File: src/rtl/reg_port_master.sv
// Issue-side initiator for the 8-bit register file: operand fetch with writeback
// bypass, a pending-write scoreboard for RAW/WAW stalls, and a one-entry operand stage.
module reg_port_master #(
  parameter int unsigned DW    = 8,
  parameter int unsigned AW    = 5,
  parameter int unsigned NREGS = 32
) (
  input  logic             clk,
  input  logic             rst_n,
  input  logic             iss_valid,
  output logic             iss_ready,
  input  logic [AW-1:0]    iss_rs1,
  input  logic [AW-1:0]    iss_rs2,
  input  logic [AW-1:0]    iss_rd,
  input  logic             iss_wr,
  output logic             op_valid,
  input  logic             op_ready,
  output logic [DW-1:0]    op_a,
  output logic [DW-1:0]    op_b,
  output logic [AW-1:0]    op_rd,
  output logic             op_wr,
  input  logic             wb_valid,
  input  logic [AW-1:0]    wb_rd,
  input  logic [DW-1:0]    wb_data,
  output logic [7:0]       rf_a1,
  output logic [7:0]       rf_a2,
  output logic             rf_re,
  input  logic [DW-1:0]    rf_rd1,
  input  logic [DW-1:0]    rf_rd2,
  output logic [7:0]       rf_a3,
  output logic [DW-1:0]    rf_wdata,
  output logic             rf_we,
  output logic [NREGS-1:0] busy_mask,
  output logic [7:0]       stall_cnt,
  output logic             err_wb
);

  localparam int unsigned RFAW = 8;
  localparam int unsigned CNTW = 8;
  localparam logic [CNTW-1:0] CNT_MAX = '1;

  typedef enum logic {RUN, STALL} state_t;

  state_t            state_q, state_d;
  logic              op_valid_q, op_valid_d;
  logic [DW-1:0]     op_a_q, op_a_d, op_b_q, op_b_d;
  logic [AW-1:0]     op_rd_q, op_rd_d;
  logic              op_wr_q, op_wr_d;
  logic [NREGS-1:0]  busy_q, busy_d;
  logic [CNTW-1:0]   stall_cnt_q, stall_cnt_d;
  logic              err_wb_q, err_wb_d;

  logic clr_rs1, clr_rs2, clr_rd, hazard, accept, ready;

  // File ports follow their sources directly so the file writes on the same edge
  assign rf_a1    = RFAW'(iss_rs1);
  assign rf_a2    = RFAW'(iss_rs2);
  assign rf_re    = iss_valid;
  assign rf_a3    = RFAW'(wb_rd);
  assign rf_wdata = wb_data;
  assign rf_we    = wb_valid;

  assign op_valid  = op_valid_q;
  assign op_a      = op_a_q;
  assign op_b      = op_b_q;
  assign op_rd     = op_rd_q;
  assign op_wr     = op_wr_q;
  assign busy_mask = busy_q;
  assign stall_cnt = stall_cnt_q;
  assign err_wb    = err_wb_q;
  assign iss_ready = ready;

  always_comb begin
    clr_rs1 = 1'b0;
    clr_rs2 = 1'b0;
    clr_rd  = 1'b0;
    hazard  = 1'b0;
    ready   = 1'b0;
    accept  = 1'b0;
    clr_rs1 = wb_valid && (wb_rd == iss_rs1);
    clr_rs2 = wb_valid && (wb_rd == iss_rs2);
    clr_rd  = wb_valid && (wb_rd == iss_rd);
    // A writeback landing this edge resolves the hazard through the bypass
    hazard  = (busy_q[iss_rs1] && !clr_rs1) ||
              (busy_q[iss_rs2] && !clr_rs2) ||
              (iss_wr && busy_q[iss_rd] && !clr_rd);
    ready   = rst_n && !hazard && (!op_valid_q || op_ready);
    accept  = iss_valid && ready;
  end

  always_comb begin
    state_d     = state_q;
    op_valid_d  = op_valid_q;
    op_a_d      = op_a_q;
    op_b_d      = op_b_q;
    op_rd_d     = op_rd_q;
    op_wr_d     = op_wr_q;
    busy_d      = busy_q;
    stall_cnt_d = stall_cnt_q;
    err_wb_d    = err_wb_q;

    case (state_q)
      RUN:     if (iss_valid && hazard) state_d = STALL;
      STALL:   if (!iss_valid || !hazard) state_d = RUN;
      default: state_d = RUN;
    endcase

    if (state_q == STALL && iss_valid && stall_cnt_q != CNT_MAX)
      stall_cnt_d = stall_cnt_q + CNTW'(1);

    if (accept) begin
      op_valid_d = 1'b1;
      op_a_d     = clr_rs1 ? wb_data : rf_rd1;
      op_b_d     = clr_rs2 ? wb_data : rf_rd2;
      op_rd_d    = iss_rd;
      op_wr_d    = iss_wr;
    end else if (op_ready) begin
      op_valid_d = 1'b0;
    end

    // Clear first so a same-edge set of the same register wins
    if (wb_valid) begin
      if (!busy_q[wb_rd]) err_wb_d = 1'b1;
      busy_d[wb_rd] = 1'b0;
    end
    if (accept && iss_wr) busy_d[iss_rd] = 1'b1;
  end

  always_ff @(posedge clk or negedge rst_n) begin
    if (!rst_n) begin
      state_q     <= RUN;
      op_valid_q  <= 1'b0;
      op_a_q      <= '0;
      op_b_q      <= '0;
      op_rd_q     <= '0;
      op_wr_q     <= 1'b0;
      busy_q      <= '0;
      stall_cnt_q <= '0;
      err_wb_q    <= 1'b0;
    end else begin
      state_q     <= state_d;
      op_valid_q  <= op_valid_d;
      op_a_q      <= op_a_d;
      op_b_q      <= op_b_d;
      op_rd_q     <= op_rd_d;
      op_wr_q     <= op_wr_d;
      busy_q      <= busy_d;
      stall_cnt_q <= stall_cnt_d;
      err_wb_q    <= err_wb_d;
    end
  end

endmodule

File: config.mk
export PLATFORM = ihp-sg13g2
export DESIGN_NAME = reg_port_master
export DESIGN_NICKNAME = d
export VERILOG_FILES = /design/src/rtl/reg_port_master.sv
export SDC_FILE = /design/constraint.sdc
export NUM_CORES = 1
export LEC_CHECK = 0
export ABC_CLOCK_PERIOD_IN_PS = 1650
export BUFFER_PORTS_ARGS = -buffer_cell sg13g2_buf_2
export CORE_MARGIN = 17
export CORE_UTILIZATION = 45
export CTS_CLUSTER_SIZE = 8
export DETAILED_ROUTE_END_ITERATION = 10
export GPL_TIMING_DRIVEN = 0
export PLACE_DENSITY = 0.7
export SYNTH_ARGS = -nofsm -noshare
export SYNTH_HDL_FRONTEND = slang
export SYNTH_SLANG_ARGS = --single-unit
File: constraint.sdc
create_clock -name clk -period 1.65 [get_ports clk]
set_input_delay 0.165 -clock clk [delete_from_list [all_inputs] [get_ports clk]]
set_output_delay 0.165 -clock clk [all_outputs]
set_load 0.05 [all_outputs]
-- After elaboration in Yosys (flattened, before gate mapping)
Cells that the tools add are included.
- bits in registers: 65
- bits of input ports: 50
- output and inout port bits: 99
- logic and storage cells: 74
- add/subtract/negate cells: 1
- magnitude comparators: 6
- eq/ne operators: 4
- multiplexer cells: 21
- bitwise operators: 5
- reductions and logical operators: 28
- operators by type and width (cell ; count):
    32-bit 2-to-1 mux ; 2
    32-bit AND ; 1
    32-bit NOT ; 1
    32-bit OR ; 1
    5-bit by 6-bit < comparator with 1-bit output, second input constant ; 4
    1-bit binary-select mux with 5-bit select ; 4
    1-bit logical AND ; 16
    8-bit 2-to-1 mux ; 2
    5-bit == test ; 3
    1-bit demux with 5-bit select ; 2
    5-bit by 1-bit >= comparator with 1-bit output, second input constant ; 2
    1-bit 2-to-1 mux ; 10
    8-bit by 1-bit adder with 8-bit output, second input constant ; 1
    8-bit != test, second input constant ; 1
    1-bit logical NOT ; 6
    1-bit logical OR ; 4
    1-bit NOT ; 2
    1-bit case mux with 2 select lines ; 1
    2-bit AND reduction ; 1
    2-bit nonzero test ; 1

-- Longest topological paths before layout
Gate-level depths: netlist of run 1.
- word-level depth: 12
- depth in mapped cells: 11
- depth with buffers taken out: 7

-- Worst setup path before layout of run 1
Ideal clock, no wire load.
- path type: register to register
- start: register busy_q[23], in the netlist busy_mask[23]
- end: register op_a_q[7], in the netlist op_a[7]
- library setup time: 121 ps
- arrival time: 1516 ps
- required time: 1529 ps
- setup slack: 13 ps
- stages on the path, launching flop included: 10
- path buffers: 2
- period minus slack after synthesis: 1637 ps
- path through: dfrbpq_1 > mux4_1 > mux2_1 > a221oi_1 > nor3_1 > nor4_2 > nand4_1 > buf_4 > buf_16 > mux2_1
- longest elaborated chain between the ends: 9
- elaborated cells on any way between the ends: 16
- those cells by class: mux (6); reduce/logical (10)
- RTL lines (what ; RTL line ; text):
    from (decl) ; 49 ; logic [NREGS-1:0] busy_q, busy_d;
    from (signal assigned) ; 147 ; busy_q <= busy_d;
    1-bit binary-select mux with 5-bit select (on tied branches) ; 84, 85, 86 ;
    1-bit 2-to-1 mux (on tied branches) ; 84, 85, 86 ;
    1-bit logical AND (on tied branches) ; 84, 85, 86 ;
    1-bit logical OR or 1-bit logical AND (tied branches) ; 84, 86 ;
    1-bit logical OR (*) ; 85 ; (busy_q[iss_rs2] && !clr_rs2) ||
    1-bit logical NOT (*) ; 87 ; ready = rst_n && !hazard && (!op_valid_q || op_ready);
    1-bit logical AND (*) (2 in series) ; 87 ;
    1-bit logical AND (*) ; 88 ; accept = iss_valid && ready;
    to (signal assigned) ; 143 ; op_a_q <= op_a_d;
    to (decl) ; 46 ; logic [DW-1:0] op_a_q, op_a_d, op_b_q, op_b_d;
Every way passes the cells marked *; elsewhere a longest branch is shown, timed or not. The select of a mux whose other input is x is not followed.
A chain may end at the register's enable or synchronous reset.

-- Final worst setup path of run 1
- start: input port iss_rd[0]
- end: output port iss_ready
- longest elaborated chain between the ends: 8
- elaborated cells on any way between the ends: 11
- those cells by class: eq/ne (1); mux (2); reduce/logical (8)
- RTL lines (what ; RTL line ; text):
    from (decl) ; 14 ; input logic [AW-1:0] iss_rd,
    1-bit binary-select mux with 5-bit select or 5-bit == test (tied branches) ; 86, 82 ;
    1-bit 2-to-1 mux (implied by the code) or 1-bit logical AND (tied branches) ; 86, 82 ;
    1-bit logical AND or 1-bit logical NOT (tied branches) ; 86 ; (iss_wr && busy_q[iss_rd] && !clr_rd);
    1-bit logical AND (*) ; 86 ;
    1-bit logical OR (*) ; 85 ;
    1-bit logical NOT (*) ; 87 ;
    1-bit logical AND (*) (2 in series) ; 87 ;
    to (decl) ; 11 ; output logic iss_ready,
Marks and branches as above.

==> results of run 1 <==
## critical path: stages
cell	delay [ns]
buf_2	0.07
buf_4	0.10
buf_2	0.16
xor2_1	0.11
nor4_1	0.28
a221oi_1	0.20
nor4_2	0.21
nand2_2	0.09
nor2b_2	0.08
buf_8	0.10
## final cells by class
class                           instances  area, um^2  share of cell area (%)
Multi-Input combinational cell        313        4250                    39.3
Inverter                                6        32.7                   0.302
Buffer                                 68         876                    8.11
Timing Repair Buffer                  184        1910                    17.7
Tie cell                                9        65.3                   0.604
Clock buffer                           17         392                    3.63
Sequential cell                        65        3200                    29.6
Clock inverter                         15        81.6                   0.756
## power breakdown
| part | internal, mW | total (mW) | switching [mW] |
|---|---|---|---|
| registers | 2.47 | 2.63 | 0.160 |
| clock network | 0.758 | 1.27 | 0.512 |
| logic | 0.601 | 1.50 | 0.896 |
| total | 3.83 | 5.40 | 1.57 |
## flip-flops by register name (all words and copies together), names as in the netlist
register and count:
stall_cnt 8, op_rd 5, busy_mask 32, op_wr 1, state_q 1, op_b 8
op_a 8, op_valid 1, err_wb 1
## per-stage QoR
stage	hold WS, ns	util [%]	TNS [ns]	worst slack, ns	instances
after floorplan	0.252	-	0	0.0130	461
after CTS	0.0304	59.2	-0.115	-0.0852	672
final	0.0378	60.6	-1.55	-0.0773	677
after global routing	0.0110	60.6	-7.66	-0.218	677
after detailed placement	0.290	54.2	-46.69	-0.993	616
after global placement	0.280	53.0	-6.03	-0.134	585
## what timing repair did
item,CTS,global route
setup endpoints to repair,54,50
resized for setup,38,16
setup buffers,23,5
hold endpoints to repair,1,0
hold buffers,1,0
pin swaps,13,27
## per-layer routing
| layer | vias to the layer above | GRT usage (%) | wire length [um] |
|---|---|---|---|
| Metal3 | 215 | 16.6 | 10100 |
| Metal2 | 2008 | 26.1 | 11300 |
| Metal5 | - | 0 | 14 |
| Metal1 | 2098 | - | - |
| Metal4 | 6 | 0.823 | 1350 |
## synthesized netlist by cell type
cell type  instances  area (um^2)
xnor2_1            8          116
buf_16             3          136
nand2_1           44          319
nor2b_1            8         72.6
inv_1              6         32.7
o21ai_1           65          590
nand4_1            4         43.5
and4_1             3         43.5
and3_1             7         88.9
buf_2              5         45.4
buf_1             42          305
xor2_1            13          189
or2_1              1         9.07
nand3_1           16          145
mux2_1            60         1090
nor3_2             1         16.3
mux4_1            24          914
buf_4             11          160
a221oi_1           4         58.1
a22oi_1            3         32.5
a21oi_1            3         27.2
a21o_1             1         12.7
nor4_1             3         32.7
nor2_1            11         79.8
nor4_2             2         43.5
nand3b_1           4         50.8
tielo              1         7.26
dfrbpq_1          65         3180
nor2b_2            2         25.4
and2_1            12          109
nor3_1             4         36.3
buf_8              7          165
nand2b_1          10         90.7
## placed cells by master (no fill, tap or decap), types with 11 or more instances in the layout
cell      instances
and2_1           12
nand2_1          43
dfrbpq_1         57
buf_8            25
mux4_1           24
buf_2           138
nand3_1          16
inv_1            21
buf_16           12
buf_1            79
o21ai_1          65
buf_4            14
mux2_1           60
nor2_1           11
xor2_1           13
## worst paths after layout
kind | to | startpoint | cells after the start | slack (ns)
max in group asynchronous | stall_cnt[6] | rst_n | 5 | 0.83
worst max register to register | op_a[5] | busy_mask[22] | 11 | -0.07
worst min register to register | op_valid | op_valid | 2 | 0.30
min in group asynchronous | op_rd[1] | rst_n | 3 | 0.35
worst max-delay path | iss_ready | iss_rd[0] | 10 | -0.08
worst min-delay path | op_valid | op_ready | 3 | 0.04
## cell families after synthesis
logic type | count (synthesis) | share of synthesized area (%)
XOR/XNOR | 21 | 3.69
AND/OR/NAND/NOR | 132 | 14.6
flip-flops | 65 | 38.5
other | 1 | 0.0878
AO/OA/AOI/OAI | 76 | 8.71
multiplexers | 84 | 24.2
buffers and inverters | 74 | 10.2
==> impl_metrics.py, run 1 <==
metrics = {
    "setup_path": {
        "critPathLaunchType": "primary input",
        "worstPathRequired_ns": 1.48,
        "worstSetupEndpointType": "output pin",
        "crit_arrival_ns": 1.56,
        "critPathKind": "primary input to output pin",
        "crit_fanout": 8,
    },
    "finish": {
        "fill_cells": 931,
        "drive_above_1_share_pct": 30.3,
        "fin_nets": 714,
        "areaGrowthSynthToFinish_pct": 30.7,
        "diodes": 0,
        "final_cell_area_mm2": 0.0108,
    },
    "sta": {
        "rsz0062_at_grt": "true",
        "worst_slew_pin_slew_ns": 0.521,
        "fin_ws_ns": -0.0773,
        "setup_viol": 49,
        "fmax_mhz": 579,
        "relSlewSlack_pct": 79.2,
        "hold_viol": 0,
        "finalMaxSlewViolations": 0,
        "fin_crit_sh_pct": 105,
        "fin_skew_ns": 0.00507,
        "drv_fanout": 1,
        "min_period_ns": 1.73,
    },
    "clock_tree": {
        "clock_latency_ns": 0.34,
        "cts_tree": "done",
        "cts_max_level": 4,
        "cts_buffers": 17,
        "clk_pin_slew_worst_paths_ns": 0.03,
        "clock_sinks": 65,
        "clock_path_buffers": 2,
        "clockRootBuffer": "buf_4",
    },
    "floorplan": {
        "tap-cell-count": 0,
        "ioPinCount": 149,
        "num_rows": 35,
        "die_height_um": 170,
        "core_mm2": 0.0178,
        "initial_core_util_pct": 46.3,
        "fp.dieArea_mm2": 0.0288,
        "fp.dieW_um": 170,
    },
    "run_status": {
        "violations": "max-fanout violations, negative setup slack",
        "status": "finished with violations",
    },
    "place": {
        "gp_congestion": 0.528,
        "placed_area_mm2": 0.00968,
        "dpl.hpwl_mm": 17.4,
        "io_buffers": 124,
    },
    "grt": {
        "antenna_found_initial": 0,
        "overflow": 0,
        "grt_max_degree": 17,
        "grt_pass1_wl_mm": 33.6,
        "track_usage_pct": 10.6,
        "first_global_vias": 4390,
    },
    "drt": {
        "drtPass1Iterations": 5,
        "wl_mm": 22.8,
        "num_vias": 4327,
        "drt_iter0_markers": 352,
        "vias_per_cell": 6.39,
        "drtAntennaViolNets": 0,
        "post_drt_wl_per_cell_um": 33.7,
        "drc": 0,
    },
    "power_and_ir_drop": {
        "p_leak_nw": 521,
        "power.density_mw_per_mm2": 500,
        "ir_drop_mv": 8.25,
        "fin_total_pwr_mw": 5.40,
    },
    "yosys": {
        "avgSynthCellArea_um2": 18.3,
        "synth_seq_cells": 65,
        "ys_warn_count": 1,
        "syn_area_mm2": 0.00827,
        "seq_area_frac_synth_pct": 38.5,
        "synth_cells": 453,
        "synth_cell_type_count": 33,
    },
    "flow_run": {
        "maxCapViolations": 0,
    },
    "hold_path": {
        "hp-class": "primary input to flop",
    },
}
Note: power is estimated with default switching activity, not from simulation.
==> run 2, diff against run 1 <==
- MAX_ROUTING_LAYER: not set -> Metal4
==> impl_metrics.py, run 2 (synthesized netlist as in run 1, its figures left out) <==
metrics = {
    "power_and_ir_drop": {
        "fin_total_pwr_mw": 5.40,
        "power.density_mw_per_mm2": 498,
        "ir_drop_mv": 8.24,
        "p_leak_nw": 519,
    },
    "sta": {
        "relSlewSlack_pct": 78.9,
        "min_period_ns": 1.74,
        "fin_ws_ns": -0.0863,
        "fmax_mhz": 576,
        "worst_slew_pin_slew_ns": 0.528,
        "fin_skew_ns": 0.00551,
        "finalMaxSlewViolations": 0,
        "rsz0062_at_grt": "true",
        "tns_ns": -2.26,
        "drv_fanout": 1,
        "whs_ns": 0.0377,
        "fin_crit_sh_pct": 105,
        "setup_viol": 50,
        "hold_viol": 0,
    },
    "floorplan": {
        "tap-cell-count": 0,
        "core_mm2": 0.0178,
        "ioPinCount": 149,
        "fp.dieArea_mm2": 0.0288,
        "die_height_um": 170,
        "num_rows": 35,
        "initial_core_util_pct": 46.3,
        "fp.dieW_um": 170,
    },
    "hold_path": {
        "hp-class": "primary input to flop",
        "holdPathEnd": "op_rd[3]",
        "holdPathStages": 2,
        "hp-start": "iss_rd[3]",
    },
    "finish": {
        "fin_cells": 677,
        "fin_nets": 714,
        "layout_common_cells": "buf_2, buf_1, o21ai_1",
        "fin_util_pct": 60.8,
        "diodes": 0,
        "seq_area_mm2": 0.00320,
        "drive_above_1_share_pct": 30.3,
        "areaGrowthSynthToFinish_pct": 31.1,
        "multi_input_area_mm2": 0.00425,
        "final_common_cell": "buf_2",
        "largest_reg_flops": 32,
        "fill_cells": 934,
        "final_cell_area_mm2": 0.0108,
    },
    "setup_path": {
        "r2r-start": "busy_mask[22]",
        "crit_arrival_ns": 1.95,
        "crit_fanout": 8,
        "worstPathRequired_ns": 1.87,
        "r2r_end": "op_a[5]",
        "crit_chain": "mux4_1 > mux2_1 > a221oi_1 > nor3_2 > nor4_2 > nand4_1 > buf_4 > buf_16 > buf_16 > buf_16 > mux2_1",
        "worstSetupEndpointType": "flop",
        "critPathSlowestCell": "dfrbpq_2",
        "r2r_setup_slack_ns": -0.09,
        "cpPeakStageDelay_ns": 0.21,
        "critPathLaunchType": "flop",
        "critPathKind": "flop to flop",
        "worstRegToRegCells": 11,
        "crit_top_cell": "buf_16",
    },
    "clock_tree": {
        "cts_tree": "done",
        "cts_max_level": 4,
        "cts_buffers": 17,
        "clk_pin_slew_worst_paths_ns": 0.03,
        "clockRootBuffer": "buf_4",
        "clock_latency_ns": 0.34,
        "clock_sinks": 65,
        "clock_path_buffers": 2,
    },
    "place": {
        "gp_congestion": 0.655,
        "place_ws_ns": -0.993,
        "dpl.hpwl_mm": 17.4,
        "placed_area_mm2": 0.00968,
        "dp.cells": 616,
        "io_buffers": 124,
    },
    "drt": {
        "wl_mm": 22.9,
        "drc": 0,
        "drt_iter0_markers": 360,
        "post_drt_wl_per_cell_um": 33.8,
        "vias_per_cell": 6.34,
        "num_vias": 4291,
        "drtAntennaViolNets": 0,
        "drtPass1Iterations": 5,
    },
    "flow_run": {
        "maxCapViolations": 0,
    },
    "run_status": {
        "status": "finished with violations",
        "violations": "max-fanout violations, negative setup slack",
    },
    "grt": {
        "grt_pass1_wl_mm": 33.6,
        "overflow": 0,
        "grt_max_degree": 17,
        "antenna_found_initial": 0,
        "first_global_vias": 4408,
        "track_usage_pct": 14.7,
    },
}
## run 2: cell count changes in the layout (fill, tap and decap cells not counted)
| cell | before | now |
|---|---|---|
| buf_16 | 12 | 13 |
| buf_2 | 138 | 137 |
## run 2: metal layers
layer / share of wire [%] / up-vias / GRT usage [%] / wire length, um
Metal1: - / 2096 / - / -
Metal2: 49 / 1988 / 26.2 / 11200
Metal5: 0 / - / - / 0
Metal4: 6.1 / 0 / 0.791 / 1390
Metal3: 45 / 207 / 16.5 / 10300
## run 2: timing repair
| action | in CTS | in global routing |
|---|---|---|
| setup endpoints to repair | 54 | 52 |
| gates cloned | 0 | 0 |
| resized for setup | 38 | 18 |
| hold endpoints to repair | 1 | 0 |
| pin swaps | 13 | 29 |
| setup buffers | 23 | 5 |
| hold buffers | 1 | 0 |
## run 2: cell type report
type / instances / share of cell area (%)
multi-input cells: 313 / 39.2
clock inverters: 15 / 0.753
tie cells: 9 / 0.602
plain buffers: 68 / 8.08
repair buffers: 184 / 18.0
inverters: 6 / 0.301
flip-flops and latches: 65 / 29.5
clock buffers: 17 / 3.61
## run 2: worst max-delay path by stage
stage,start,slack (ns),endpoint,cells past startpoint
after global routing,busy_mask[22],-0.21,iss_ready,8
final,busy_mask[22],-0.09,op_a[5],11
after detailed placement,wb_rd[2],-0.99,op_rd[3],15
after global placement,rst_n,-0.13,op_b[4],6
after floorplan,busy_mask[23],0.01,op_a[7],9
after CTS,busy_mask[23],-0.09,iss_ready,8
## run 2: worst max-delay path: cells and delay by family (launching register included)
kind	cells	cell delay (ns)
compound gates	1	0.21
buf+inv	4	0.35
flops	1	0.21
mux	3	0.46
simple gates	3	0.38
## run 2: power breakdown
part           internal (mW)  switching (mW)
Sequential              2.47           0.160
Combinational          0.606           0.896
Clock                  0.758           0.510
